The PDK used here is IHP SG13G2 with a modified .lib file: the timing, capacitance and power values were changed, while the .lef, .gds and wire RC files are unchanged. All results below are for the modified .lib, and differ from what the original PDK gives.

--- src/rtl/morse_pkg.sv ---
// Shared types for the Morse key front end and the downstream character decoder.
package morse_pkg;

    // Symbol codes delivered on sym_o.
    typedef enum logic [1:0] {
        DOT        = 2'd0,
        DASH       = 2'd1,
        LETTER_END = 2'd2,
        WORD_END   = 2'd3
    } sym_t;

    // Key classifier phases.
    typedef enum logic [1:0] {
        IDLE  = 2'd0,
        PRESS = 2'd1,
        GAP   = 2'd2
    } key_state_t;

endpackage : morse_pkg

--- src/rtl/morse_key_classifier_debounce.sv ---
// Level debouncer: the output follows the input only after the input has held
// a different value for DEBOUNCE_CYCLES consecutive cycles.
module debounce #(
    parameter int DEBOUNCE_CYCLES = 1_000_000,
    parameter int CNT_WIDTH       = 32
) (
    input  logic clk,
    input  logic reset,
    input  logic level_i,
    output logic level_o
);

    localparam logic [CNT_WIDTH-1:0] CNT_ZERO = {CNT_WIDTH{1'b0}};
    localparam logic [CNT_WIDTH-1:0] CNT_ONE  = CNT_WIDTH'(1);
    localparam logic [CNT_WIDTH-1:0] CNT_LAST = CNT_WIDTH'(DEBOUNCE_CYCLES - 1);

    logic                 level_r;
    logic [CNT_WIDTH-1:0] db_cnt_r;

    // Count consecutive disagreeing cycles; adopt the input on the last one.
    always_ff @(posedge clk) begin
        if (reset) begin
            level_r  <= 1'b0;
            db_cnt_r <= CNT_ZERO;
        end else if (level_i != level_r) begin
            if (db_cnt_r == CNT_LAST) begin
                level_r  <= level_i;
                db_cnt_r <= CNT_ZERO;
            end else begin
                level_r  <= level_r;
                db_cnt_r <= db_cnt_r + CNT_ONE;
            end
        end else begin
            level_r  <= level_r;
            db_cnt_r <= CNT_ZERO;
        end
    end

    assign level_o = level_r;

endmodule : debounce

--- src/rtl/morse_key_classifier.sv ---
// Morse key classifier: debounces the synchronized key, times presses and gaps,
// and hands DOT / DASH / LETTER_END / WORD_END symbols to the character
// decoder through a one-entry valid/ready register with a sticky drop flag.
module morse_key_classifier
    import morse_pkg::*;
#(
    parameter int DEBOUNCE_CYCLES   = 1_000_000,
    parameter int DOT_MAX_CYCLES    = 20_000_000,
    parameter int LETTER_GAP_CYCLES = 30_000_000,
    parameter int WORD_GAP_CYCLES   = 70_000_000,
    parameter int CNT_WIDTH         = 32
) (
    input  logic       clk,
    input  logic       reset,
    input  logic       key_i,
    output logic [1:0] sym_o,
    output logic       sym_valid_o,
    input  logic       sym_ready_i,
    output logic       overflow_o
);

    localparam logic [CNT_WIDTH-1:0] CNT_ZERO = {CNT_WIDTH{1'b0}};
    localparam logic [CNT_WIDTH-1:0] CNT_ONE  = CNT_WIDTH'(1);
    localparam logic [CNT_WIDTH-1:0] CNT_MAX  = {CNT_WIDTH{1'b1}};
    // The rise cycle is seen before PRESS is entered, so a press has lasted
    // dur_r + 1 cycles when its fall is seen; DASH_MIN accounts for that.
    localparam logic [CNT_WIDTH-1:0] DASH_MIN    = CNT_WIDTH'(DOT_MAX_CYCLES - 1);
    localparam logic [CNT_WIDTH-1:0] LETTER_LAST = CNT_WIDTH'(LETTER_GAP_CYCLES - 1);
    localparam logic [CNT_WIDTH-1:0] WORD_LAST   = CNT_WIDTH'(WORD_GAP_CYCLES - 1);

    logic                 key_db_s;
    key_state_t           state_r;
    key_state_t           next_state_s;
    logic [CNT_WIDTH-1:0] dur_r;
    logic                 letter_sent_r;
    logic                 evt_valid_s;
    sym_t                 evt_sym_s;
    logic                 letter_set_s;
    logic                 letter_clr_s;
    logic                 load_ok_s;
    sym_t                 sym_r;
    logic                 sym_valid_r;
    logic                 overflow_r;

    debounce #(
        .DEBOUNCE_CYCLES (DEBOUNCE_CYCLES),
        .CNT_WIDTH       (CNT_WIDTH)
    ) u_debounce (
        .clk     (clk),
        .reset   (reset),
        .level_i (key_i),
        .level_o (key_db_s)
    );

    // FSM state register.
    always_ff @(posedge clk) begin
        if (reset) begin
            state_r <= IDLE;
        end else begin
            state_r <= next_state_s;
        end
    end

    // Next-state logic: IDLE and GAP imply key released, PRESS implies held,
    // so the debounced level alone identifies the edges.
    always_comb begin
        next_state_s = IDLE;
        case (state_r)
            IDLE: begin
                if (key_db_s) begin
                    next_state_s = PRESS;
                end else begin
                    next_state_s = IDLE;
                end
            end
            PRESS: begin
                if (key_db_s) begin
                    next_state_s = PRESS;
                end else begin
                    next_state_s = GAP;
                end
            end
            GAP: begin
                if (key_db_s) begin
                    next_state_s = PRESS;
                end else if (dur_r == WORD_LAST) begin
                    next_state_s = IDLE;
                end else begin
                    next_state_s = GAP;
                end
            end
            default: begin
                next_state_s = IDLE;
            end
        endcase
    end

    // Symbol generation; a rise in GAP always suppresses gap symbols.
    always_comb begin
        evt_valid_s  = 1'b0;
        evt_sym_s    = DOT;
        letter_set_s = 1'b0;
        letter_clr_s = 1'b0;
        case (state_r)
            IDLE: begin
                evt_valid_s = 1'b0;
            end
            PRESS: begin
                if (!key_db_s) begin
                    evt_valid_s  = 1'b1;
                    evt_sym_s    = (dur_r >= DASH_MIN) ? DASH : DOT;
                    letter_clr_s = 1'b1;
                end else begin
                    evt_valid_s = 1'b0;
                end
            end
            GAP: begin
                if (key_db_s) begin
                    evt_valid_s = 1'b0;
                end else if (dur_r == WORD_LAST) begin
                    evt_valid_s = 1'b1;
                    evt_sym_s   = WORD_END;
                end else if ((dur_r == LETTER_LAST) && !letter_sent_r) begin
                    evt_valid_s  = 1'b1;
                    evt_sym_s    = LETTER_END;
                    letter_set_s = 1'b1;
                end else begin
                    evt_valid_s = 1'b0;
                end
            end
            default: begin
                evt_valid_s = 1'b0;
            end
        endcase
    end

    // Phase duration: restarts on every state change, saturates at all-ones.
    always_ff @(posedge clk) begin
        if (reset) begin
            dur_r <= CNT_ZERO;
        end else if (next_state_s != state_r) begin
            dur_r <= CNT_ZERO;
        end else if (dur_r != CNT_MAX) begin
            dur_r <= dur_r + CNT_ONE;
        end else begin
            dur_r <= dur_r;
        end
    end

    // Remember that the current gap already produced its LETTER_END.
    always_ff @(posedge clk) begin
        if (reset) begin
            letter_sent_r <= 1'b0;
        end else if (letter_clr_s) begin
            letter_sent_r <= 1'b0;
        end else if (letter_set_s) begin
            letter_sent_r <= 1'b1;
        end else begin
            letter_sent_r <= letter_sent_r;
        end
    end

    assign load_ok_s = !sym_valid_r || sym_ready_i;

    // One-entry output register; a full, stalled register drops new symbols.
    always_ff @(posedge clk) begin
        if (reset) begin
            sym_r       <= DOT;
            sym_valid_r <= 1'b0;
            overflow_r  <= 1'b0;
        end else begin
            if (evt_valid_s && load_ok_s) begin
                sym_r       <= evt_sym_s;
                sym_valid_r <= 1'b1;
            end else if (sym_valid_r && sym_ready_i) begin
                sym_r       <= sym_r;
                sym_valid_r <= 1'b0;
            end else begin
                sym_r       <= sym_r;
                sym_valid_r <= sym_valid_r;
            end
            if (evt_valid_s && !load_ok_s) begin
                overflow_r <= 1'b1;
            end else begin
                overflow_r <= overflow_r;
            end
        end
    end

    assign sym_o       = sym_r;
    assign sym_valid_o = sym_valid_r;
    assign overflow_o  = overflow_r;

endmodule : morse_key_classifier

--- config.mk ---
export PLATFORM = ihp-sg13g2
export DESIGN_NAME = morse_key_classifier
export DESIGN_NICKNAME = d
export VERILOG_FILES = /design/src/rtl/morse_pkg.sv /design/src/rtl/morse_key_classifier_debounce.sv /design/src/rtl/morse_key_classifier.sv
export SDC_FILE = /design/constraint.sdc
export NUM_CORES = 1
export LEC_CHECK = 0
export BUFFER_PORTS_ARGS = -buffer_cell sg13g2_buf_2
export CAP_MARGIN = 10
export CELL_PAD_IN_SITES_DETAIL_PLACEMENT = 0
export CELL_PAD_IN_SITES_GLOBAL_PLACEMENT = 1
export CORE_AREA = 18 18 173 130
export CTS_CLUSTER_DIAMETER = 150
export DETAILED_ROUTE_END_ITERATION = 7
export DIE_AREA = 0 0 191 148
export GPL_ROUTABILITY_DRIVEN = 0
export HOLD_SLACK_MARGIN = 0.02
export LIB_FILES = /design/modified/sg13g2_stdcell_typ_1p20V_25C.lib
export PLACE_DENSITY_LB_ADDON = 0.12
export SETUP_SLACK_MARGIN = 0.15
export SLEW_MARGIN = 30
export SYNTH_ARGS = -nofsm -noshare
export SYNTH_HDL_FRONTEND = slang
export SYNTH_SLANG_ARGS = --single-unit
--- constraint.sdc ---
create_clock -name clk -period 1.3 [get_ports clk]
set_input_delay 0 -clock clk [delete_from_list [all_inputs] [get_ports clk]]
set_output_delay 0 -clock clk [all_outputs]
set_load 0.03 [all_outputs]
--- ihp-sg13g2_excerpts/config.mk ---
# From ihp-sg13g2/config.mk (excerpt)
# A value set with ?= is a default, which the design's own settings replace.
export DONT_USE_CELLS += \
sg13g2_lgcp_1 \
sg13g2_sighold \
sg13g2_slgcp_1 \
sg13g2_dfrbp_2
export MIN_ROUTING_LAYER    ?= Metal2
export MAX_ROUTING_LAYER    ?= Metal5
--- ihp-sg13g2_excerpts/tech.lef ---
# From ihp-sg13g2/lef/sg13g2_tech.lef (excerpt)
LAYER Metal2
  TYPE ROUTING ;
  DIRECTION VERTICAL ;
  PITCH 0.48 ;
  WIDTH 0.20 ;
END Metal2
LAYER Metal3
  TYPE ROUTING ;
  DIRECTION HORIZONTAL ;
  PITCH 0.42 ;
  WIDTH 0.20 ;
END Metal3
LAYER Metal4
  TYPE ROUTING ;
  DIRECTION VERTICAL ;
  PITCH 0.48 ;
  WIDTH 0.20 ;
END Metal4
LAYER Metal5
  TYPE ROUTING ;
  DIRECTION HORIZONTAL ;
  PITCH 0.42 ;
  WIDTH 0.20 ;
END Metal5
# From ihp-sg13g2/lef/sg13g2_stdcell.lef (excerpt)
SITE CoreSite
  CLASS CORE ;
  SIZE 0.48 BY 3.78 ;
END CoreSite
--- ihp-sg13g2_excerpts/setRC.tcl ---
# From ihp-sg13g2/setRC.tcl (excerpt)
# kohm/um and pF/um, for estimates until the routed wires are extracted.
set_layer_rc -layer Metal2 -resistance 2.53519E-03 -capacitance 1.69121E-04
set_layer_rc -layer Metal3 -resistance 1.54329E-03 -capacitance 1.82832E-04
set_layer_rc -layer Metal4 -resistance 6.31424E-04 -capacitance 1.66454E-04
set_layer_rc -layer Metal5 -resistance 6.84051E-04 -capacitance 8.57431E-05
set_wire_rc -signal -resistance 2.07259E-03 -capacitance 1.73072E-04
set_wire_rc -clock -resistance 2.48603E-03 -capacitance 1.44812E-04
--- ihp-sg13g2_excerpts/modified/cells.lib ---
/* Modified .lib (not the original IHP SG13G2 values) */
/* Excerpt of the modified library that the flow read. It holds, for a selection of cell families,
   the type with the most total area after synthesis of run 1. It also covers part of the worst
   setup path after synthesis of run 1. Some of that path's arcs have their delay table, with only
   the index points near the path's slews and loads. The other tables are samples, cut to their
   first index points. Other cells, attributes and tables are omitted. */
/* /design/modified/sg13g2_stdcell_typ_1p20V_25C.lib (modified) */
library (sg13g2_stdcell_typ_1p20V_25C) {
  delay_model : table_lookup;
  capacitive_load_unit (1,pf);
  leakage_power_unit : "1pW";
  time_unit : "1ns";
  voltage_unit : "1V";
  input_threshold_pct_fall : 50;
  input_threshold_pct_rise : 50;
  nom_voltage : 1.2;
  output_threshold_pct_fall : 50;
  output_threshold_pct_rise : 50;
  slew_lower_threshold_pct_fall : 20;
  slew_lower_threshold_pct_rise : 20;
  slew_upper_threshold_pct_fall : 80;
  slew_upper_threshold_pct_rise : 80;
  power_lut_template (POWER_7x7ds1) {
    variable_1 : input_transition_time;
    variable_2 : total_output_net_capacitance;
  }
  lu_table_template (TIMING_DELAY_7x7ds1) {
    variable_1 : input_net_transition;
    variable_2 : total_output_net_capacitance;
  }
  power_lut_template (passive_POWER_7x1ds1) {
    variable_1 : input_transition_time;
  }
  cell (sg13g2_a21oi_1) {
    area : 9.072;
    cell_leakage_power : 130.504;
    pin (Y) {
      direction : "output";
      function : "!((A1*A2)+B1)";
      timing () {
        related_pin : "A1";
        timing_sense : negative_unate;
        timing_type : combinational;
        cell_rise (TIMING_DELAY_7x7ds1) {
          index_1 ("0.0186, 0.0966, 0.174");
          index_2 ("0.001, 0.0234");
          values ( \
            "0.0361209, 0.137601", \
            "0.0559388, 0.162595", \
            "0.0667872, 0.183608" \
          );
        }
      }
    }
    pin (A1) {
      direction : "input";
      capacitance : 0.00271253;
    }
    pin (A2) {
      direction : "input";
      capacitance : 0.00274454;
    }
    pin (B1) {
      direction : "input";
      capacitance : 0.00259046;
    }
  }
  cell (sg13g2_and2_1) {
    area : 9.072;
    cell_leakage_power : 176.141;
    pin (X) {
      direction : "output";
      function : "(A*B)";
    }
    pin (A) {
      direction : "input";
      capacitance : 0.00177979;
    }
    pin (B) {
      direction : "input";
      capacitance : 0.00177528;
    }
  }
  cell (sg13g2_and4_1) {
    area : 14.5152;
    pin (X) {
      direction : "output";
      function : "(A*B*C*D)";
      timing () {
        related_pin : "B";
        timing_sense : positive_unate;
        timing_type : combinational;
        cell_rise (TIMING_DELAY_7x7ds1) {
          index_1 ("0.0186, 0.0966");
          index_2 ("0.001, 0.0234");
          values ( \
            "0.0867564, 0.143342", \
            "0.106791, 0.163571" \
          );
        }
      }
    }
    pin (A) {
      direction : "input";
      capacitance : 0.00165884;
    }
    pin (B) {
      direction : "input";
      capacitance : 0.00174705;
    }
    pin (C) {
      direction : "input";
      capacitance : 0.00174383;
    }
    pin (D) {
      direction : "input";
      capacitance : 0.0017494;
    }
  }
  cell (sg13g2_buf_2) {
    area : 9.072;
    pin (X) {
      direction : "output";
      function : "A";
      timing () {
        related_pin : "A";
        timing_sense : positive_unate;
        timing_type : combinational;
        cell_rise (TIMING_DELAY_7x7ds1) {
          index_1 ("0.0186, 0.0966");
          index_2 ("0.001, 0.0468");
          values ( \
            "0.067282, 0.151442", \
            "0.11221, 0.197668" \
          );
        }
      }
    }
    pin (A) {
      direction : "input";
      capacitance : 0.00196444;
    }
  }
  cell (sg13g2_buf_8) {
    area : 23.5872;
    cell_leakage_power : 810.447;
    pin (X) {
      direction : "output";
      function : "A";
      timing () {
        related_pin : "A";
        timing_sense : positive_unate;
        timing_type : combinational;
        cell_rise (TIMING_DELAY_7x7ds1) {
          index_1 ("0.0186, 0.0966");
          index_2 ("0.001, 0.1872, 0.312");
          values ( \
            "0.0670445, 0.154453, 0.207094", \
            "0.112414, 0.201234, 0.253696" \
          );
        }
      }
    }
    pin (A) {
      direction : "input";
      capacitance : 0.00642433;
    }
  }
  cell (sg13g2_dfrbpq_1) {
    area : 48.9888;
    cell_leakage_power : 536.042;
    pin (Q) {
      direction : "output";
      function : "IQ";
      timing () {
        related_pin : "CLK";
        timing_sense : non_unate;
        timing_type : rising_edge;
        cell_rise (TIMING_DELAY_7x7ds1) {
          index_1 ("0.0186, 0.0966");
          index_2 ("0.001, 0.0234");
          values ( \
            "0.123486, 0.175029", \
            "0.153168, 0.205165" \
          );
        }
      }
    }
    pin (CLK) {
      direction : "input";
      capacitance : 0.00276968;
      internal_power () {
        rise_power (passive_POWER_7x1ds1) {
          index_1 ("0.0186, 0.0966, 0.174");
          values ( \
            "0.0127038, 0.0122596, 0.0122899" \
          );
        }
      }
    }
    pin (D) {
      direction : "input";
      capacitance : 0.00141962;
    }
    pin (RESET_B) {
      direction : "input";
      capacitance : 0.00508666;
    }
    ff (IQ,IQN) {
      clear : "RESET_B'";
      clocked_on : "CLK";
      next_state : "D";
    }
  }
  cell (sg13g2_inv_1) {
    area : 5.4432;
    cell_leakage_power : 92.6147;
    pin (Y) {
      direction : "output";
      function : "!(A)";
      timing () {
        related_pin : "A";
        timing_sense : negative_unate;
        timing_type : combinational;
        cell_rise (TIMING_DELAY_7x7ds1) {
          index_1 ("0.0186, 0.0966");
          index_2 ("0.001, 0.0234");
          values ( \
            "0.0154235, 0.0636727", \
            "0.0298751, 0.0955342" \
          );
        }
      }
    }
    pin (A) {
      direction : "input";
      capacitance : 0.00197854;
    }
  }
  cell (sg13g2_nand2_1) {
    area : 7.2576;
    pin (Y) {
      direction : "output";
      function : "!(A*B)";
      timing () {
        related_pin : "B";
        timing_sense : negative_unate;
        timing_type : combinational;
        cell_fall (TIMING_DELAY_7x7ds1) {
          index_1 ("0.0186, 0.0966");
          index_2 ("0.001, 0.0234, 0.039");
          values ( \
            "0.0333079, 0.121766, 0.182266", \
            "0.0567097, 0.156807, 0.218052" \
          );
        }
      }
    }
    pin (A) {
      direction : "input";
      capacitance : 0.00253962;
    }
    pin (B) {
      direction : "input";
      capacitance : 0.00262075;
    }
  }
  cell (sg13g2_nand4_1) {
    area : 10.8864;
    cell_leakage_power : 96.1504;
    pin (Y) {
      direction : "output";
      function : "!(A*B*C*D)";
    }
    pin (A) {
      direction : "input";
      capacitance : 0.00252651;
    }
    pin (B) {
      direction : "input";
      capacitance : 0.0026491;
    }
    pin (C) {
      direction : "input";
      capacitance : 0.00266558;
    }
    pin (D) {
      direction : "input";
      capacitance : 0.00263942;
    }
  }
  cell (sg13g2_nor2_1) {
    area : 7.2576;
    cell_leakage_power : 107.801;
    pin (Y) {
      direction : "output";
      function : "!(A+B)";
      timing () {
        related_pin : "A";
        timing_sense : negative_unate;
        timing_type : combinational;
        cell_fall (TIMING_DELAY_7x7ds1) {
          index_1 ("0.0186, 0.0966, 0.174");
          index_2 ("0.001, 0.0234");
          values ( \
            "0.0176029, 0.0536616", \
            "0.0360057, 0.0862729", \
            "0.046559, 0.111051" \
          );
        }
      }
      internal_power () {
        related_pin : "B";
        rise_power (POWER_7x7ds1) {
          index_1 ("0.0186, 0.0966");
          index_2 ("0.001, 0.0234");
          values ( \
            "0.00210409, 0.00249764", \
            "0.00202551, 0.00225905" \
          );
        }
      }
    }
    pin (A) {
      direction : "input";
      capacitance : 0.00307109;
    }
    pin (B) {
      direction : "input";
      capacitance : 0.00294825;
    }
  }
  cell (sg13g2_o21ai_1) {
    area : 9.072;
    cell_leakage_power : 245.682;
    pin (Y) {
      direction : "output";
      function : "!((A1+A2)*B1)";
      timing () {
        related_pin : "A1";
        timing_sense : negative_unate;
        timing_type : combinational;
        cell_rise (TIMING_DELAY_7x7ds1) {
          index_1 ("0.0186, 0.0966, 0.174");
          index_2 ("0.001, 0.0234");
          values ( \
            "0.0614942, 0.205737", \
            "0.0877204, 0.235549", \
            "0.104773, 0.261064" \
          );
        }
      }
    }
    pin (A1) {
      direction : "input";
      capacitance : 0.00273096;
    }
    pin (A2) {
      direction : "input";
      capacitance : 0.00270589;
    }
    pin (B1) {
      direction : "input";
      capacitance : 0.0025998;
    }
  }
  cell (sg13g2_or3_1) {
    area : 12.7008;
    pin (X) {
      direction : "output";
      function : "(A+B+C)";
      timing () {
        related_pin : "C";
        timing_sense : positive_unate;
        timing_type : combinational;
        cell_rise (TIMING_DELAY_7x7ds1) {
          index_1 ("0.0186, 0.0966");
          index_2 ("0.001, 0.0234");
          values ( \
            "0.0580914, 0.126198", \
            "0.0954266, 0.164458" \
          );
        }
      }
    }
    pin (A) {
      direction : "input";
      capacitance : 0.00236075;
    }
    pin (B) {
      direction : "input";
      capacitance : 0.00230014;
    }
    pin (C) {
      direction : "input";
      capacitance : 0.0021868;
    }
  }
  cell (sg13g2_or4_1) {
    area : 14.5152;
    cell_leakage_power : 142.725;
    pin (X) {
      direction : "output";
      function : "(A+B+C+D)";
    }
    pin (A) {
      direction : "input";
      capacitance : 0.00235494;
    }
    pin (B) {
      direction : "input";
      capacitance : 0.00227241;
    }
    pin (C) {
      direction : "input";
      capacitance : 0.00224259;
    }
    pin (D) {
      direction : "input";
      capacitance : 0.00216788;
    }
  }
  cell (sg13g2_tiehi) {
    area : 7.2576;
    cell_leakage_power : 109.164;
    pin (L_HI) {
      direction : "output";
      function : "1";
    }
  }
  cell (sg13g2_xor2_1) {
    area : 14.5152;
    cell_leakage_power : 219.932;
    pin (X) {
      direction : "output";
      function : "(A^B)";
      timing () {
        related_pin : "A";
        timing_sense : non_unate;
        timing_type : combinational;
        cell_rise (TIMING_DELAY_7x7ds1) {
          index_1 ("0.0186, 0.0966, 0.174");
          index_2 ("0.001, 0.0234, 0.039");
          values ( \
            "0.04933, 0.16016, 0.236068", \
            "0.0733653, 0.187964, 0.264119", \
            "0.088074, 0.211369, 0.288161" \
          );
        }
      }
      internal_power () {
        related_pin : "B";
        rise_power (POWER_7x7ds1) {
          index_1 ("0.0186, 0.0966, 0.174");
          index_2 ("0.001, 0.0234, 0.039");
          values ( \
            "0.00734733, 0.00691441, 0.00669059", \
            "0.00662679, 0.00656939, 0.00642478", \
            "0.00646586, 0.00648776, 0.00638163" \
          );
        }
      }
    }
    pin (A) {
      direction : "input";
      capacitance : 0.00580272;
    }
    pin (B) {
      direction : "input";
      capacitance : 0.00518697;
    }
  }
}
The following results are with the modified .lib, not the original.
# Yosys cells after proc, flatten, opt, wreduce, memory -nomap -nowiden
# Index checks and enable logic that the tools add are counted.
[totals]
regBits = 72
latchBits = 0
ramBits = 0
romBits = 0
inputBits = 4
word_cells = 56
mem_count = 0
[op_classes]
add_sub_neg = 2
multipliers = 0
n_div = 0
order_cmp = 1
n_eq_ne = 8
n_shift = 0
muxes = 22
bitwise_logic = 1
n_reduce_logical = 14
[op_table]
columns = ["operator", "count"]
rows = [
  ["adder 32 x 1 -> 32 bit, second input constant", 2],
  ["== test 32 x 20 -> 1 bit, second input constant", 1],
  ["== test 32 x 25 -> 1 bit, second input constant", 1],
  ["== test 32 x 27 -> 1 bit, second input constant", 1],
  ["greater-or-equal comparator 32 x 25 -> 1 bit, second input constant", 1],
  ["inequality test 32 bit, second input constant", 1],
  ["two-way mux 1 bit", 13],
  ["two-way mux 2 bit", 6],
  ["one-hot mux 2 bit (3 select lines)", 1],
  ["logical AND 1 bit", 4],
  ["one-hot mux 2 bit (2 select lines)", 1],
  ["OR reduction 2 bit", 2],
  ["zero test 1 bit", 3],
  ["OR reduction 3 bit", 1],
  ["== test 2 x 1 -> 1 bit, second input constant", 1],
  ["== test 2 bit, second input constant", 1],
  ["zero test 2 bit", 1],
  ["inequality test 2 bit", 1],
  ["one-hot mux 1 bit (2 select lines)", 1],
  ["AND reduction 2 bit", 1],
  ["nonzero test 2 bit", 1],
  ["logical OR 1 bit", 1],
  ["inequality test 1 bit", 1],
  ["NOT 1 bit", 1],
]

# Logic depth before layout (Yosys ltp)
# Gate-level depths: netlist of run 1.
[logic_depth]
word_depth = 8
mapped_depth = 11

# Hierarchy
# From an unflattened synthesis of run 1, not the netlist that was laid out.
[hier_totals]
cells_unflattened = 446
hier_area_um2 = 7596.9
[modules_own_cells]
columns = ["module", "n_inst", "cells_each", "area_each_um2", "seq_area_each_um2"]
rows = [
  ["morse_key_classifier", 1, 246, 4046.1, 1910.6],
  ["debounce", 1, 200, 3550.8, 1616.6],
]

# Worst setup path before layout of run 1
# Ideal clock, no wire load.
[synth_path]
path_kind = "register to register"
start = "register u_debounce.db_cnt_r[0]"
end = "register u_debounce.db_cnt_r[23]"
setup_time_ns = 0.092
arrival_ns = 0.996
setup_slack_ns = 0.212
path_stages_with_launch = 12
path_buffers = 5
synth_period_minus_slack_ns = 1.088
cell_sequence = "dfrbpq_1 -> buf_8 -> and4_1 -> buf_2 -> and2_1 -> buf_2 -> nand2_1 -> nor3_2 -> or3_1 -> buf_8 -> buf_8 -> nor2_1"
[synth_via]
elab_chain_cells = 2
[synth_rtl]
columns = ["item", "line_no", "text"]
rows = [
  ["start: declaration", "morse_key_classifier_debounce.sv:18", "logic [CNT_WIDTH-1:0] db_cnt_r;"],
  ["start signal: assignment", "morse_key_classifier_debounce.sv:31", "db_cnt_r <= db_cnt_r + CNT_ONE;"],
  ["branches (longest 2 deep; another with adder 32 x 1 -> 32 bit)", "--", ""],
]
# Several ways; the timed one is not identified.
# A chain may end at the register's enable or synchronous reset.

# Final worst setup path of run 1
[layout_path]
start = "register dur_r[11]"
end = "register dur_r[29]"
[layout_via]
elab_chain_cells = 6
[layout_rtl]
columns = ["item", "line_no", "text"]
rows = [
  ["start: declaration", "morse_key_classifier.sv:34", "logic [CNT_WIDTH-1:0] dur_r;"],
  ["start signal: assignment", "morse_key_classifier.sv:144", "dur_r <= dur_r + CNT_ONE;"],
  ["start signal: assignment", "morse_key_classifier.sv:146", "dur_r <= dur_r;"],
  ["== test 32 x 27 -> 1 bit", "morse_key_classifier.sv:86", "end else if (dur_r == WORD_LAST) begin"],
  ["two-way mux 2 bit", "morse_key_classifier.sv:86", ""],
  ["two-way mux 2 bit", "morse_key_classifier.sv:84", "if (key_db_s) begin"],
  ["one-hot mux 2 bit (3 select lines)", "morse_key_classifier.sv:68", "case (state_r)"],
  ["inequality test 2 bit", "morse_key_classifier.sv:141", "end else if (next_state_s != state_r) begin"],
  ["OR reduction 2 bit (no source line)", "--", ""],
]
# Parallel ways exist; a longest one is shown, timed or not.

# The excerpt's cells in the synthesized netlist of run 1
[synth_cells_by_type]
columns = ["cell", "count", "area_um2"]
rows = [
  ["dfrbpq_1", 72, 3527.2],
  ["xor2_1", 34, 493.5],
  ["nor2_1", 67, 486.3],
  ["buf_8", 16, 377.4],
  ["nand4_1", 26, 283.0],
  ["nand2_1", 26, 188.7],
  ["and2_1", 15, 136.1],
  ["a21oi_1", 13, 117.9],
  ["buf_2", 12, 108.9],
  ["o21ai_1", 11, 99.8],
  ["and4_1", 6, 87.1],
  ["inv_1", 15, 81.6],
  ["or4_1", 2, 29.0],
  ["or3_1", 2, 25.4],
  ["tiehi", 1, 7.3],
  ["types not in the excerpt (18)", 127, 1406.1],
  ["total", 445, 7455.3],
]

# Slew, load and delay along the worst setup path after synthesis of run 1
# Ideal clock, no wire load.
[synth_path_start]
path_kind = "register to register"
launch_clock_arrival_ns = 0.0000
[synth_arcs]
columns = ["cell", "pins", "edges", "input_slew_ns", "fanout", "load_pF", "cell_delay_ns"]
rows = [
  ["dfrbpq_1", "CLK to Q", "rise to rise", 0.0000, 1, 0.0065, 0.1291],
  ["buf_8", "A to X", "rise to rise", 0.0303, 6, 0.0182, 0.0820],
  ["and4_1", "B to X", "rise to rise", 0.0278, 1, 0.0020, 0.0916],
  ["buf_2", "A to X", "rise to rise", 0.0239, 3, 0.0097, 0.0864],
  ["and2_1", "B to X", "rise to rise", 0.0385, 1, 0.0020, 0.0556],
  ["buf_2", "A to X", "rise to rise", 0.0160, 4, 0.0134, 0.0885],
  ["nand2_1", "B to Y", "rise to fall", 0.0466, 2, 0.0110, 0.0830],
  ["nor3_2", "A to Y", "fall to rise", 0.0786, 3, 0.0070, 0.0813],
  ["or3_1", "C to X", "rise to rise", 0.0616, 1, 0.0065, 0.0956],
  ["buf_8", "A to X", "rise to rise", 0.0426, 4, 0.0222, 0.0910],
  ["buf_8", "A to X", "rise to rise", 0.0308, 10, 0.0332, 0.0893],
  ["nor2_1", "A to Y", "rise to fall", 0.0365, 1, 0.0014, 0.0226],
]
[synth_path_end]
arrival_ns = 0.9961
required_time_ns = 1.2081
setup_slack_ns = 0.2120

The following results are with the modified .lib, not the original.
==> results of run 1 <==
how the worst max path moves through the flow:
stage / from / endpoint / cells past startpoint
final: dur_r[11] / dur_r[29] / 7
after global routing: dur_r[26] / dur_r[14] / 8
after CTS: dur_r[22] / dur_r[7] / 8
after detailed placement: dur_r[21] / dur_r[30] / 8
after global placement: dur_r[21] / dur_r[30] / 8
after floorplan: u_debounce.db_cnt_r[0] / u_debounce.db_cnt_r[23] / 11
registers in the layout (all words and copies together) (netlist names):
name                 flops
u_debounce.db_cnt_r     32
sym_o                    2
letter_sent_r            1
state_r                  2
overflow_o               1
u_debounce.level_o       1
sym_valid_o              1
dur_r                   32
cell usage after synthesis (7+ instances only):
| cell type | instances |
|---|---|
| dfrbpq_1 | 72 |
| nor2_1 | 67 |
| xor2_1 | 34 |
| nand2_1 | 26 |
| nand4_1 | 26 |
| nand3_1 | 22 |
| xnor2_1 | 20 |
| buf_8 | 16 |
| and2_1 | 15 |
| inv_1 | 15 |
| buf_1 | 14 |
| a21oi_1 | 13 |
| nor3_1 | 13 |
| buf_2 | 12 |
| nor4_1 | 12 |
| o21ai_1 | 11 |
| and3_1 | 10 |
| nor2b_1 | 8 |
| nand2b_1 | 7 |
layout make-up:
class                      count  area (sq um)
timing repair buffer          67           824
clock buffer                  25           865
fill                         943          7770
inverter                      15          81.6
tie                           72           523
multi-input combinational    309          3320
sequential                    72          3550
kinds of logic after synthesis:
family | after synthesis | synth area share
DFF | 72 | 0.473
AOI/OAI and AO/OA | 28 | 0.0365
buffers and inverters | 63 | 0.101
and+or+nand+nor | 227 | 0.283
other | 1 | 0.000973
xor gates and xnor gates | 54 | 0.105
worst reg2reg max path, stage by stage (launching register included):
cell and delay (ns):
dfrbpq_1 0.21, nand4_1 0.20, nor3_2 0.10, and2_2 0.12, buf_1 0.14, nand4_1 0.13
xor2_1 0.10, nor2_1 0.04
timing repair:
item                                    4_1_cts  5_1_grt
setup buffers                                 8       26
hold buffers                                  3        0
endpoints found under the setup margin       54       59
hold endpoints to repair                     13        0
resized for setup                            15       66
pin swaps                                     7       48
power by group:
group | total (mW) | switching (mW) | internal (mW)
combinational | 0.127 | 0.0620 | 0.0652
clock | 2.94 | 0.696 | 2.24
sequential | 3.47 | 0.00612 | 3.46
stage by stage:
step           cells  setup slack [ns]  cell area (sq um)  utilization
6_report         560             0.162               9170        0.541
5_1_grt          560            0.0668               9170        0.541
4_1_cts          534             0.141               8580        0.507
3_5_place_dp     498            0.0550               7540        0.445
3_3_place_gp     498            0.0526               7540        0.445
2_1_floorplan    516             0.212               7970            -
layer usage:
metal	wire length (um)	track usage	vias to the layer above
Metal5	0	0	-
Metal1	-	-	1686
Metal4	44	0	0
Metal2	5580	0.120	1330
Metal3	5690	0.106	14
==> results.json, run 1 <==
{
  "status": "complete, but fails checks",
  "violations": "max-fanout violations",
  "area_growth_syn_to_layout_pct": 23.0,
  "timing.rr.start": "dur_r[11]",
  "final_common_cell": "tiehi",
  "rrSetupSlack_ns": 0.16,
  "tightest_slew_ns": 0.293,
  "io_buffers": 7,
  "crit_family": "simple AND/OR/NAND/NOR gates",
  "drv_fanout": 1,
  "drv_slew": 0,
  "synth-seq-cells": 72,
  "grt_pass1_vias": 3203,
  "rows": 29,
  "cp_slowest_cell": "dfrbpq_1",
  "maxCapViolations": 0,
  "synthTopCellsByArea": "dfrbpq_1 (47%), xor2_1 (6.6%), nor2_1 (6.5%)",
  "hold_path_depth": 1,
  "cp_common_cell": "nand4_1",
  "cts.clk_slew.worst_paths_ns": 0.03,
  "fin_crit_ns": 1.14,
  "cts_num_sinks": 72,
  "insertion_delay_ns": 0.32,
  "syn_inst": 445,
  "cp.arrival_ns": 1.37,
  "nets": 558,
  "cts_buffers": 17,
  "critical_path.cell_chain": "nand4_1 > nor3_2 > and2_2 > buf_1 > nand4_1 > xor2_1 > nor2_1",
  "power.total_mw": 6.53,
  "p_per_area_mw_per_mm2": 712,
  "clock.fmax_ghz": 0.879,
  "synth-warning-count": 1,
  "antenna_found_initial": 0,
  "min-delay-start": "u_debounce.db_cnt_r[0]",
  "final.setup_skew_ns": 0.00438,
  "drt_first_pass_iters": 4,
  "critPathMaxFanout": 8,
  "gr-total-overflow": 0,
  "end_kind": "flop",
  "die-width_um": 191,
  "path_class": "reg -> reg",
  "route.detailed.drc": 0,
  "drive_gt1_frac": 0.196,
  "rsz0062_at_grt": "true",
  "ios": 8,
  "grt_util_all_layers": 0.0562,
  "root_buffer": "buf_8",
  "start_kind": "flop",
  "via_per_inst": 5.41,
  "cts_tree": "done",
  "n_tap_cell": 0,
  "clk_path_buf_depth": 2,
  "syn_area_per_cell_sq_um": 16.8,
  "die_h_um": 148,
  "hpwl_mm": 7.89,
  "core_region_area_sq_mm": 0.0169,
  "htreeDepth": 4,
  "hold_ws_ns": 0.217,
  "yosys.area.top_type": "dfrbpq_1",
  "layout_common_cells": "tiehi (72), dfrbpq_1 (58), nor2_1 (51)",
  "min_path_type": "reg -> reg",
  "hold-path-endpoint": "u_debounce.db_cnt_r[0]",
  "antenna_cells": 0,
  "die_area_sq_mm": 0.0283,
  "initial_utilization": 0.440,
  "setup-tns-final_ns": 0,
  "grt_max_degree": 17,
  "reg2regPathDepth": 7,
  "drt_wl_total_mm": 11.3,
  "setup_viol_count_final": 0,
  "slowest_delay_ns": 0.21,
  "leakagePower_nw": 929,
  "yosysTopAreaCellShare": 0.473,
  "grt_pass1_wl_mm": 18.4,
  "ys_seq_area_frac": 0.473,
  "ys.flop_type": "dfrbpq_1",
  "relSlewSlack": 0.883,
  "path_buf_inv": 1,
  "syn_area_sq_mm": 0.00746,
  "rr_endpoint": "dur_r[29]",
  "peakVddDrop_mv": 14.7,
  "routedWlPerCell_um": 20.2,
  "synth.distinct_cells": 33,
  "finalCritPeriodShare": 0.875,
  "required_ns": 1.53,
  "vias": 3030,
  "ant_nets": 0,
  "initialDrtViolationCount": 93,
  "final_hold_viol_count": 0
}
Power figures use the tool's default switching activity.
==> inputs of run 2 (changes only) <==
--- a/config.mk
+++ b/config.mk
@@ -5,18 +5,19 @@
 export SDC_FILE = /design/constraint.sdc
 export NUM_CORES = 1
 export LEC_CHECK = 0
+export ABC_AREA = 1
 export BUFFER_PORTS_ARGS = -buffer_cell sg13g2_buf_2
 export CAP_MARGIN = 10
 export CELL_PAD_IN_SITES_DETAIL_PLACEMENT = 0
 export CELL_PAD_IN_SITES_GLOBAL_PLACEMENT = 1
-export CORE_AREA = 18 18 173 130
+export CORE_AREA = 18 18 163 123
 export CTS_CLUSTER_DIAMETER = 150
 export DETAILED_ROUTE_END_ITERATION = 7
-export DIE_AREA = 0 0 191 148
+export DIE_AREA = 0 0 181 141
 export GPL_ROUTABILITY_DRIVEN = 0
 export HOLD_SLACK_MARGIN = 0.02
 export LIB_FILES = /design/modified/sg13g2_stdcell_typ_1p20V_25C.lib
-export PLACE_DENSITY_LB_ADDON = 0.12
+export PLACE_DENSITY = 0.75
 export SETUP_SLACK_MARGIN = 0.15
 export SLEW_MARGIN = 30
 export SYNTH_ARGS = -nofsm -noshare
The following results are with the modified .lib, not the original.
==> run 2 against run 1 <==
- the flow finishes with violations (max-fanout violations, negative setup slack)
- non-clock buffer count rose by 83
- first-iteration DRC count rose by 69%
- total power rose by 1.8%
- via count rose by 15%
- critical path depth rose by 13
- worst setup slack got worse by 0.52 ns
- global-route usage rose by 1.0 points
- core utilization rose by 16 points
- die area fell by 9.7%
- synthesized cell count fell by 3.1%
- area after synthesis fell by 14%
- flip-flop and latch count did not move
- critical path type unchanged
- critical endpoint is now u_debounce.db_cnt_r[2]
- largest cell class unchanged
==> results.json, run 2 <==
{
  "pwr-share-clk": 0.456,
  "grt_max_degree": 17,
  "power.total_mw": 6.65,
  "drt_first_pass_iters": 4,
  "synth.distinct_cells": 26,
  "leakagePower_nw": 566,
  "grt_util_all_layers": 0.0667,
  "hpwl_mm": 7.81,
  "p_per_area_mw_per_mm2": 642,
  "setup_ws_ns": -0.356,
  "tightest_slew_ns": 0.209,
  "yosysTopAreaCellShare": 0.547,
  "rsz0062_at_grt": "true",
  "power_frac_comb": 0.023,
  "fin_util": 0.702,
  "synth_xor_area_frac": 0.00675,
  "finalCritPeriodShare": 1.27,
  "grt.metal3_usage": 0.113,
  "vias": 3498,
  "route.metal3.wl_mm": 5.81,
  "routed-wl-metal4_um": 320,
  "p_switching_mw": 0.802,
  "final_hold_viol_count": 0,
  "grt_use_metal4": 0,
  "core_region_area_sq_mm": 0.0147,
  "globalRoute.busiestLayer": "Metal2",
  "switching_share": 0.121,
  "violations": "max-fanout violations, negative setup slack",
  "hold_ws_ns": 0.228,
  "intPower_mw": 5.84,
  "status": "complete, but fails checks",
  "synth_comb_area_leader": "simple AND/OR/NAND/NOR gates",
  "synth.most_common_cell": "nor2_1",
  "clock.fmax_ghz": 0.604,
  "critPathMaxFanout": 3,
  "clk_path_buf_depth": 2,
  "path_class": "reg -> reg",
  "end_kind": "flop",
  "yosys.area_share.simple": 0.355,
  "drive_gt1_frac": 0.358,
  "cts.clk_slew.worst_paths_ns": 0.03,
  "drt_wl_total_mm": 13.2,
  "nets": 667,
  "start_kind": "flop",
  "die_area_sq_mm": 0.0255,
  "cts_tree": "done",
  "syn_area_per_cell_sq_um": 15.0,
  "syn_inst": 431,
  "synth_mux_area_frac": 0,
  "cts_buffers": 17,
  "insertion_delay_ns": 0.32,
  "setup-tns-final_ns": -7.44,
  "grt_pass1_wl_mm": 19.7,
  "layout_common_cells": "buf_1 (110), tiehi (72), dfrbpq_1 (61)",
  "antenna_cells": 0,
  "initial_utilization": 0.437,
  "final.setup_skew_ns": 0.00670,
  "route.detailed.drc": 0,
  "setup_viol_count_final": 40,
  "synthTopCellsByArea": "dfrbpq_1 (55%), nor2_1 (11%), nor3_1 (10%)",
  "maxCapViolations": 0,
  "drv_fanout": 1,
  "rows": 27,
  "power.share.sequential": 0.521,
  "relSlewSlack": 0.917,
  "pre_cts_ws_ns": -0.270,
  "yosys.area.top_type": "dfrbpq_1",
  "min_path_type": "reg -> reg",
  "grt_pass1_vias": 3490,
  "area_growth_syn_to_layout_pct": 60.6,
  "io_buffers": 7,
  "reg.largest.list": "dur_r: 32 flops, u_debounce.db_cnt_r: 32 flops",
  "die_h_um": 141,
  "ant_nets": 0,
  "root_buffer": "buf_8",
  "via_per_inst": 5.17,
  "grt_util_metal2": 0.160,
  "initialDrtViolationCount": 157,
  "gr-total-overflow": 0,
  "ys_seq_area_frac": 0.547,
  "routedWlPerCell_um": 19.5,
  "htreeDepth": 4,
  "required_ns": 1.52,
  "antenna_found_initial": 0,
  "synth-seq-cells": 72,
  "netlist_top_cells_count": "nor2_1 (102), nor3_1 (74), dfrbpq_1 (72)",
  "cts_num_sinks": 72,
  "n_tap_cell": 0,
  "synth-warning-count": 1,
  "final_common_cell": "buf_1",
  "wl_metal2_mm": 7.03,
  "syn_area_sq_mm": 0.00645,
  "ios": 8,
  "ys.flop_type": "dfrbpq_1",
  "drv_slew": 0,
  "fin_crit_ns": 1.66,
  "die-width_um": 181,
  "peakVddDrop_mv": 10.4,
  "synth_compound_area_frac": 0.0242,
  "cp.arrival_ns": 1.88
}
-- run 2: changes by cell type after synthesis, moves of 14 or more --
cell     previous run  this run
xnor2_1            20         2
nand3_1            22         8
nand4_1            26         9
buf_8              16         0
xor2_1             34         1
inv_1              15        67
nor2_1             67       102
nor3_1             13        74
-- run 2: metrics by stage --
stage	instances	cell area, sq um
after CTS	647	9220
final	676	10400
after global placement	559	7470
after global routing	676	10400
after detailed placement	559	7470
after floorplan	502	7040
-- run 2: layout make-up --
| cell class | instances | area (sq um) |
|---|---|---|
| inverters | 67 | 448 |
| tie cells | 72 | 523 |
| clock buffers | 32 | 916 |
| flip-flops and latches | 72 | 3550 |
| multi-input cells | 283 | 3240 |
| repair buffers | 150 | 1680 |
| fillers | 671 | 4390 |
-- run 2: power by group through the flow --
stage / clock network [mW] / logic [mW] / registers, mW
after floorplan: 0 / 0.0485 / 3.50
after global placement: 0 / 0.0659 / 3.50
after detailed placement: 0 / 0.0658 / 3.50
after CTS: 3.07 / 0.102 / 3.46
after global routing: 3.18 / 0.168 / 3.46
final: 3.03 / 0.154 / 3.46
-- run 2: critical path, cell delays in order, from the launching register on --
cell	delay [ns]
dfrbpq_2	0.15
nand2_2	0.05
buf_1	0.08
buf_1	0.07
buf_1	0.08
buf_1	0.08
buf_1	0.08
buf_1	0.07
buf_1	0.07
buf_1	0.08
buf_1	0.07
buf_1	0.09
buf_1	0.09
buf_1	0.08
buf_1	0.07
buf_2	0.09
buf_8	0.09
buf_1	0.08
inv_2	0.03
nor2_1	0.03
nor3_2	0.05
-- run 2: cell families after synthesis --
kind of cell | after synthesis
and+or+nand+nor | 264
buffers and inverters | 75
DFF | 72
AOI/OAI and AO/OA | 16
xor gates and xnor gates | 3
other | 1
-- run 2: routing by layer --
layer	vias up	share of wire
Metal5	-	0
Metal4	0	0.024
Metal3	67	0.44
Metal2	1554	0.53
Metal1	1877	-
-- run 2: final timing paths --
path	slack, ns	depth (start not counted)	endpoint	from
hold / removal	0.23	2	dur_r[6]	dur_r[6]
setup reg to reg	-0.36	20	u_debounce.db_cnt_r[2]	u_debounce.db_cnt_r[0]
setup / recovery	-0.36	20	u_debounce.db_cnt_r[2]	u_debounce.db_cnt_r[0]
hold reg to reg	0.23	2	dur_r[6]	dur_r[6]
-- run 2: timing repair --
item                       in CTS  in global routing
setup buffers                  53                 29
setup endpoints to repair      50                 69
hold buffers                    3                  0
pin swaps                      30                 53
gates resized for setup        77                149
hold endpoints to repair       15                  0
cloned                          0                  0
==> inputs of run 3 (changes only) <==
==> constraint.sdc (replaced) <==
create_clock -name clk -period 2.1 [get_ports clk]
set_input_delay 0 -clock clk [delete_from_list [all_inputs] [get_ports clk]]
set_output_delay 0 -clock clk [all_outputs]
set_load 0.03 [all_outputs]
The following results are with the modified .lib, not the original.
==> run 3 against run 2 <==
- core utilization decreased by 15 points
- worst setup slack improved by 0.58 ns
- clock skew increased by 0.0034 ns
- via count decreased by 16%
- global-route usage decreased by 0.96 points
- the flow finishes with violations (max-fanout violations)
- critical endpoint is now u_debounce.db_cnt_r[19]
- routed wire length decreased by 24%
==> results.json, run 3 (synthesis gave the netlist of run 2 again) <==
{
  "status": "complete, but fails checks",
  "violations": "max-fanout violations",
  "path_class": "reg -> reg",
  "dpl.cell_count": 509,
  "min_path_type": "reg -> reg",
  "grt_pass1_vias": 3005,
  "setup_viol_count_final": 0,
  "setup_ws_ns": 0.219,
  "maxCapViolations": 0,
  "p_per_area_mw_per_mm2": 491,
  "n_tap_cell": 0,
  "htreeDepth": 4,
  "cts_tree": "done",
  "power_frac_comb": 0.011,
  "register_area_sq_mm": 0.00353,
  "gr-total-overflow": 0,
  "antenna_cells": 0,
  "critPathMaxFanout": 4,
  "die_area_sq_mm": 0.0255,
  "clock.fmax_ghz": 0.532,
  "clk_path_buf_depth": 2,
  "setup-tns-final_ns": 0,
  "root_buffer": "buf_8",
  "pre_cts_ws_ns": 0.265,
  "peakVddDrop_mv": 7.29,
  "cts.clk_slew.worst_paths_ns": 0.03,
  "cts_num_sinks": 72,
  "final_common_cell": "nor2_1",
  "grt_util_all_layers": 0.0571,
  "intPower_mw": 3.54,
  "routedWlPerCell_um": 17.8,
  "slowest_delay_ns": 0.17,
  "vias": 2934,
  "die_h_um": 141,
  "crit_start": "u_debounce.db_cnt_r[1]",
  "leakagePower_nw": 782,
  "dpl-instance-area_sq_mm": 0.00703,
  "ant_nets": 0,
  "die-width_um": 181,
  "area_growth_syn_to_layout_pct": 26.1,
  "fin_crit_ns": 1.88,
  "required_ns": 2.32,
  "io_buffers": 7,
  "final_hold_viol_count": 0,
  "nets": 556,
  "initialDrtViolationCount": 140,
  "grt_util_metal2": 0.126,
  "grt_use_metal4": 0,
  "tightest_slew_ns": 0.195,
  "initial_utilization": 0.437,
  "relSlewSlack": 0.922,
  "globalRoute.busiestLayer": "Metal2",
  "drt_wl_total_mm": 9.96,
  "cp_slowest_cell": "nand3_1",
  "hpwl_mm": 7.36,
  "drv_slew": 0,
  "grt.metal3_usage": 0.105,
  "finalCritPeriodShare": 0.896,
  "finalInstanceArea_sq_mm": 0.00813,
  "grt_pass1_wl_mm": 16.6,
  "cp_common_cell": "buf_1",
  "p_switching_mw": 0.456,
  "start_kind": "flop",
  "layout_common_cells": "nor2_1 (101), nor3_1 (72), tiehi (72)",
  "grt_max_degree": 17,
  "reg.largest.list": "dur_r: 32 flops, u_debounce.db_cnt_r: 32 flops",
  "rows": 27,
  "core_region_area_sq_mm": 0.0147,
  "rsz0062_at_grt": "true",
  "drv_fanout": 1,
  "final.setup_skew_ns": 0.0101,
  "path_buf_inv": 7,
  "antenna_found_initial": 0,
  "fin_util": 0.552,
  "route.detailed.drc": 0,
  "switching_share": 0.114,
  "cp.arrival_ns": 2.10,
  "drive_gt1_frac": 0.0789,
  "drt_first_pass_iters": 4,
  "insertion_delay_ns": 0.32,
  "stdcell_count": 558,
  "crit_family": "simple AND/OR/NAND/NOR gates",
  "cts_buffers": 17,
  "end_kind": "flop",
  "critical_path.cell_chain": "nand2_2 > nor4_2 > nand3_1 > nor4_2 > nand3_1 > nor3_2 > nand3_1 > buf_1 > buf_1 > buf_1 > buf_1 > buf_1 > buf_1 > inv_1 > nand2_2 > nor2b_1 > nor2_1 > nor3_1",
  "power.share.sequential": 0.536,
  "min-delay-start": "u_debounce.db_cnt_r[0]",
  "pwr-share-clk": 0.453,
  "via_per_inst": 5.26,
  "ios": 8,
  "multi_input_area_sq_mm": 0.00251,
  "nFillCells": 830,
  "timing.rr.start": "u_debounce.db_cnt_r[1]"
}
-- run 3: power groups by stage --
stage | combinational [mW] | clock [mW] | sequential [mW]
finish | 0.0438 | 1.81 | 2.14
global route | 0.0520 | 1.91 | 2.14
CTS | 0.0426 | 1.85 | 2.14
detailed placement | 0.0390 | 0 | 2.16
global placement | 0.0388 | 0 | 2.16
floorplan | 0.0300 | 0 | 2.16
-- run 3: area by class of cell --
cell class | count | share of cell area
repair buffers | 39 | 0.0417
multi-input cells | 283 | 0.309
tie cells | 72 | 0.0642
clock buffers | 25 | 0.106
flip-flops and latches | 72 | 0.434
inverters | 67 | 0.0448
-- run 3: metal layers --
metal | vias up | routed length, um | share of wire
Metal4 | 2 | 192 | 0.019
Metal2 | 1251 | 4720 | 0.47
Metal1 | 1646 | - | -
Metal5 | - | 4 | 0.00040
Metal3 | 35 | 5050 | 0.51
-- run 3: path summary, 6_finish.rpt --
| kind | to | slack [ns] | depth (start not counted) |
|---|---|---|---|
| hold / removal | u_debounce.db_cnt_r[0] | 0.20 | 1 |
| setup / recovery | u_debounce.db_cnt_r[19] | 0.22 | 18 |
| setup reg to reg | u_debounce.db_cnt_r[19] | 0.22 | 18 |
| hold reg to reg | u_debounce.db_cnt_r[0] | 0.20 | 1 |
-- run 3: timing repair --
item | in CTS | in global routing
hold buffers | 3 | 0
setup endpoints to repair | 0 | 8
resized for setup | 0 | 6
hold endpoints to repair | 15 | 0
setup buffers | 0 | 21
-- run 3: worst reg2reg max path: cells and delay by family (launching register included) --
kind | cells | stage delay (ns)
buf+inv | 7 | 0.55
flops | 1 | 0.15
simple gates | 11 | 1.08
-- run 3: through the flow --
step / power, mW / hold slack, ns
final: 4.00 / 0.203
after global routing: 4.10 / 0.214
after CTS: 4.03 / 0.216
after detailed placement: 2.20 / 0.165
after global placement: 2.20 / 0.160
after floorplan: 2.19 / 0.122
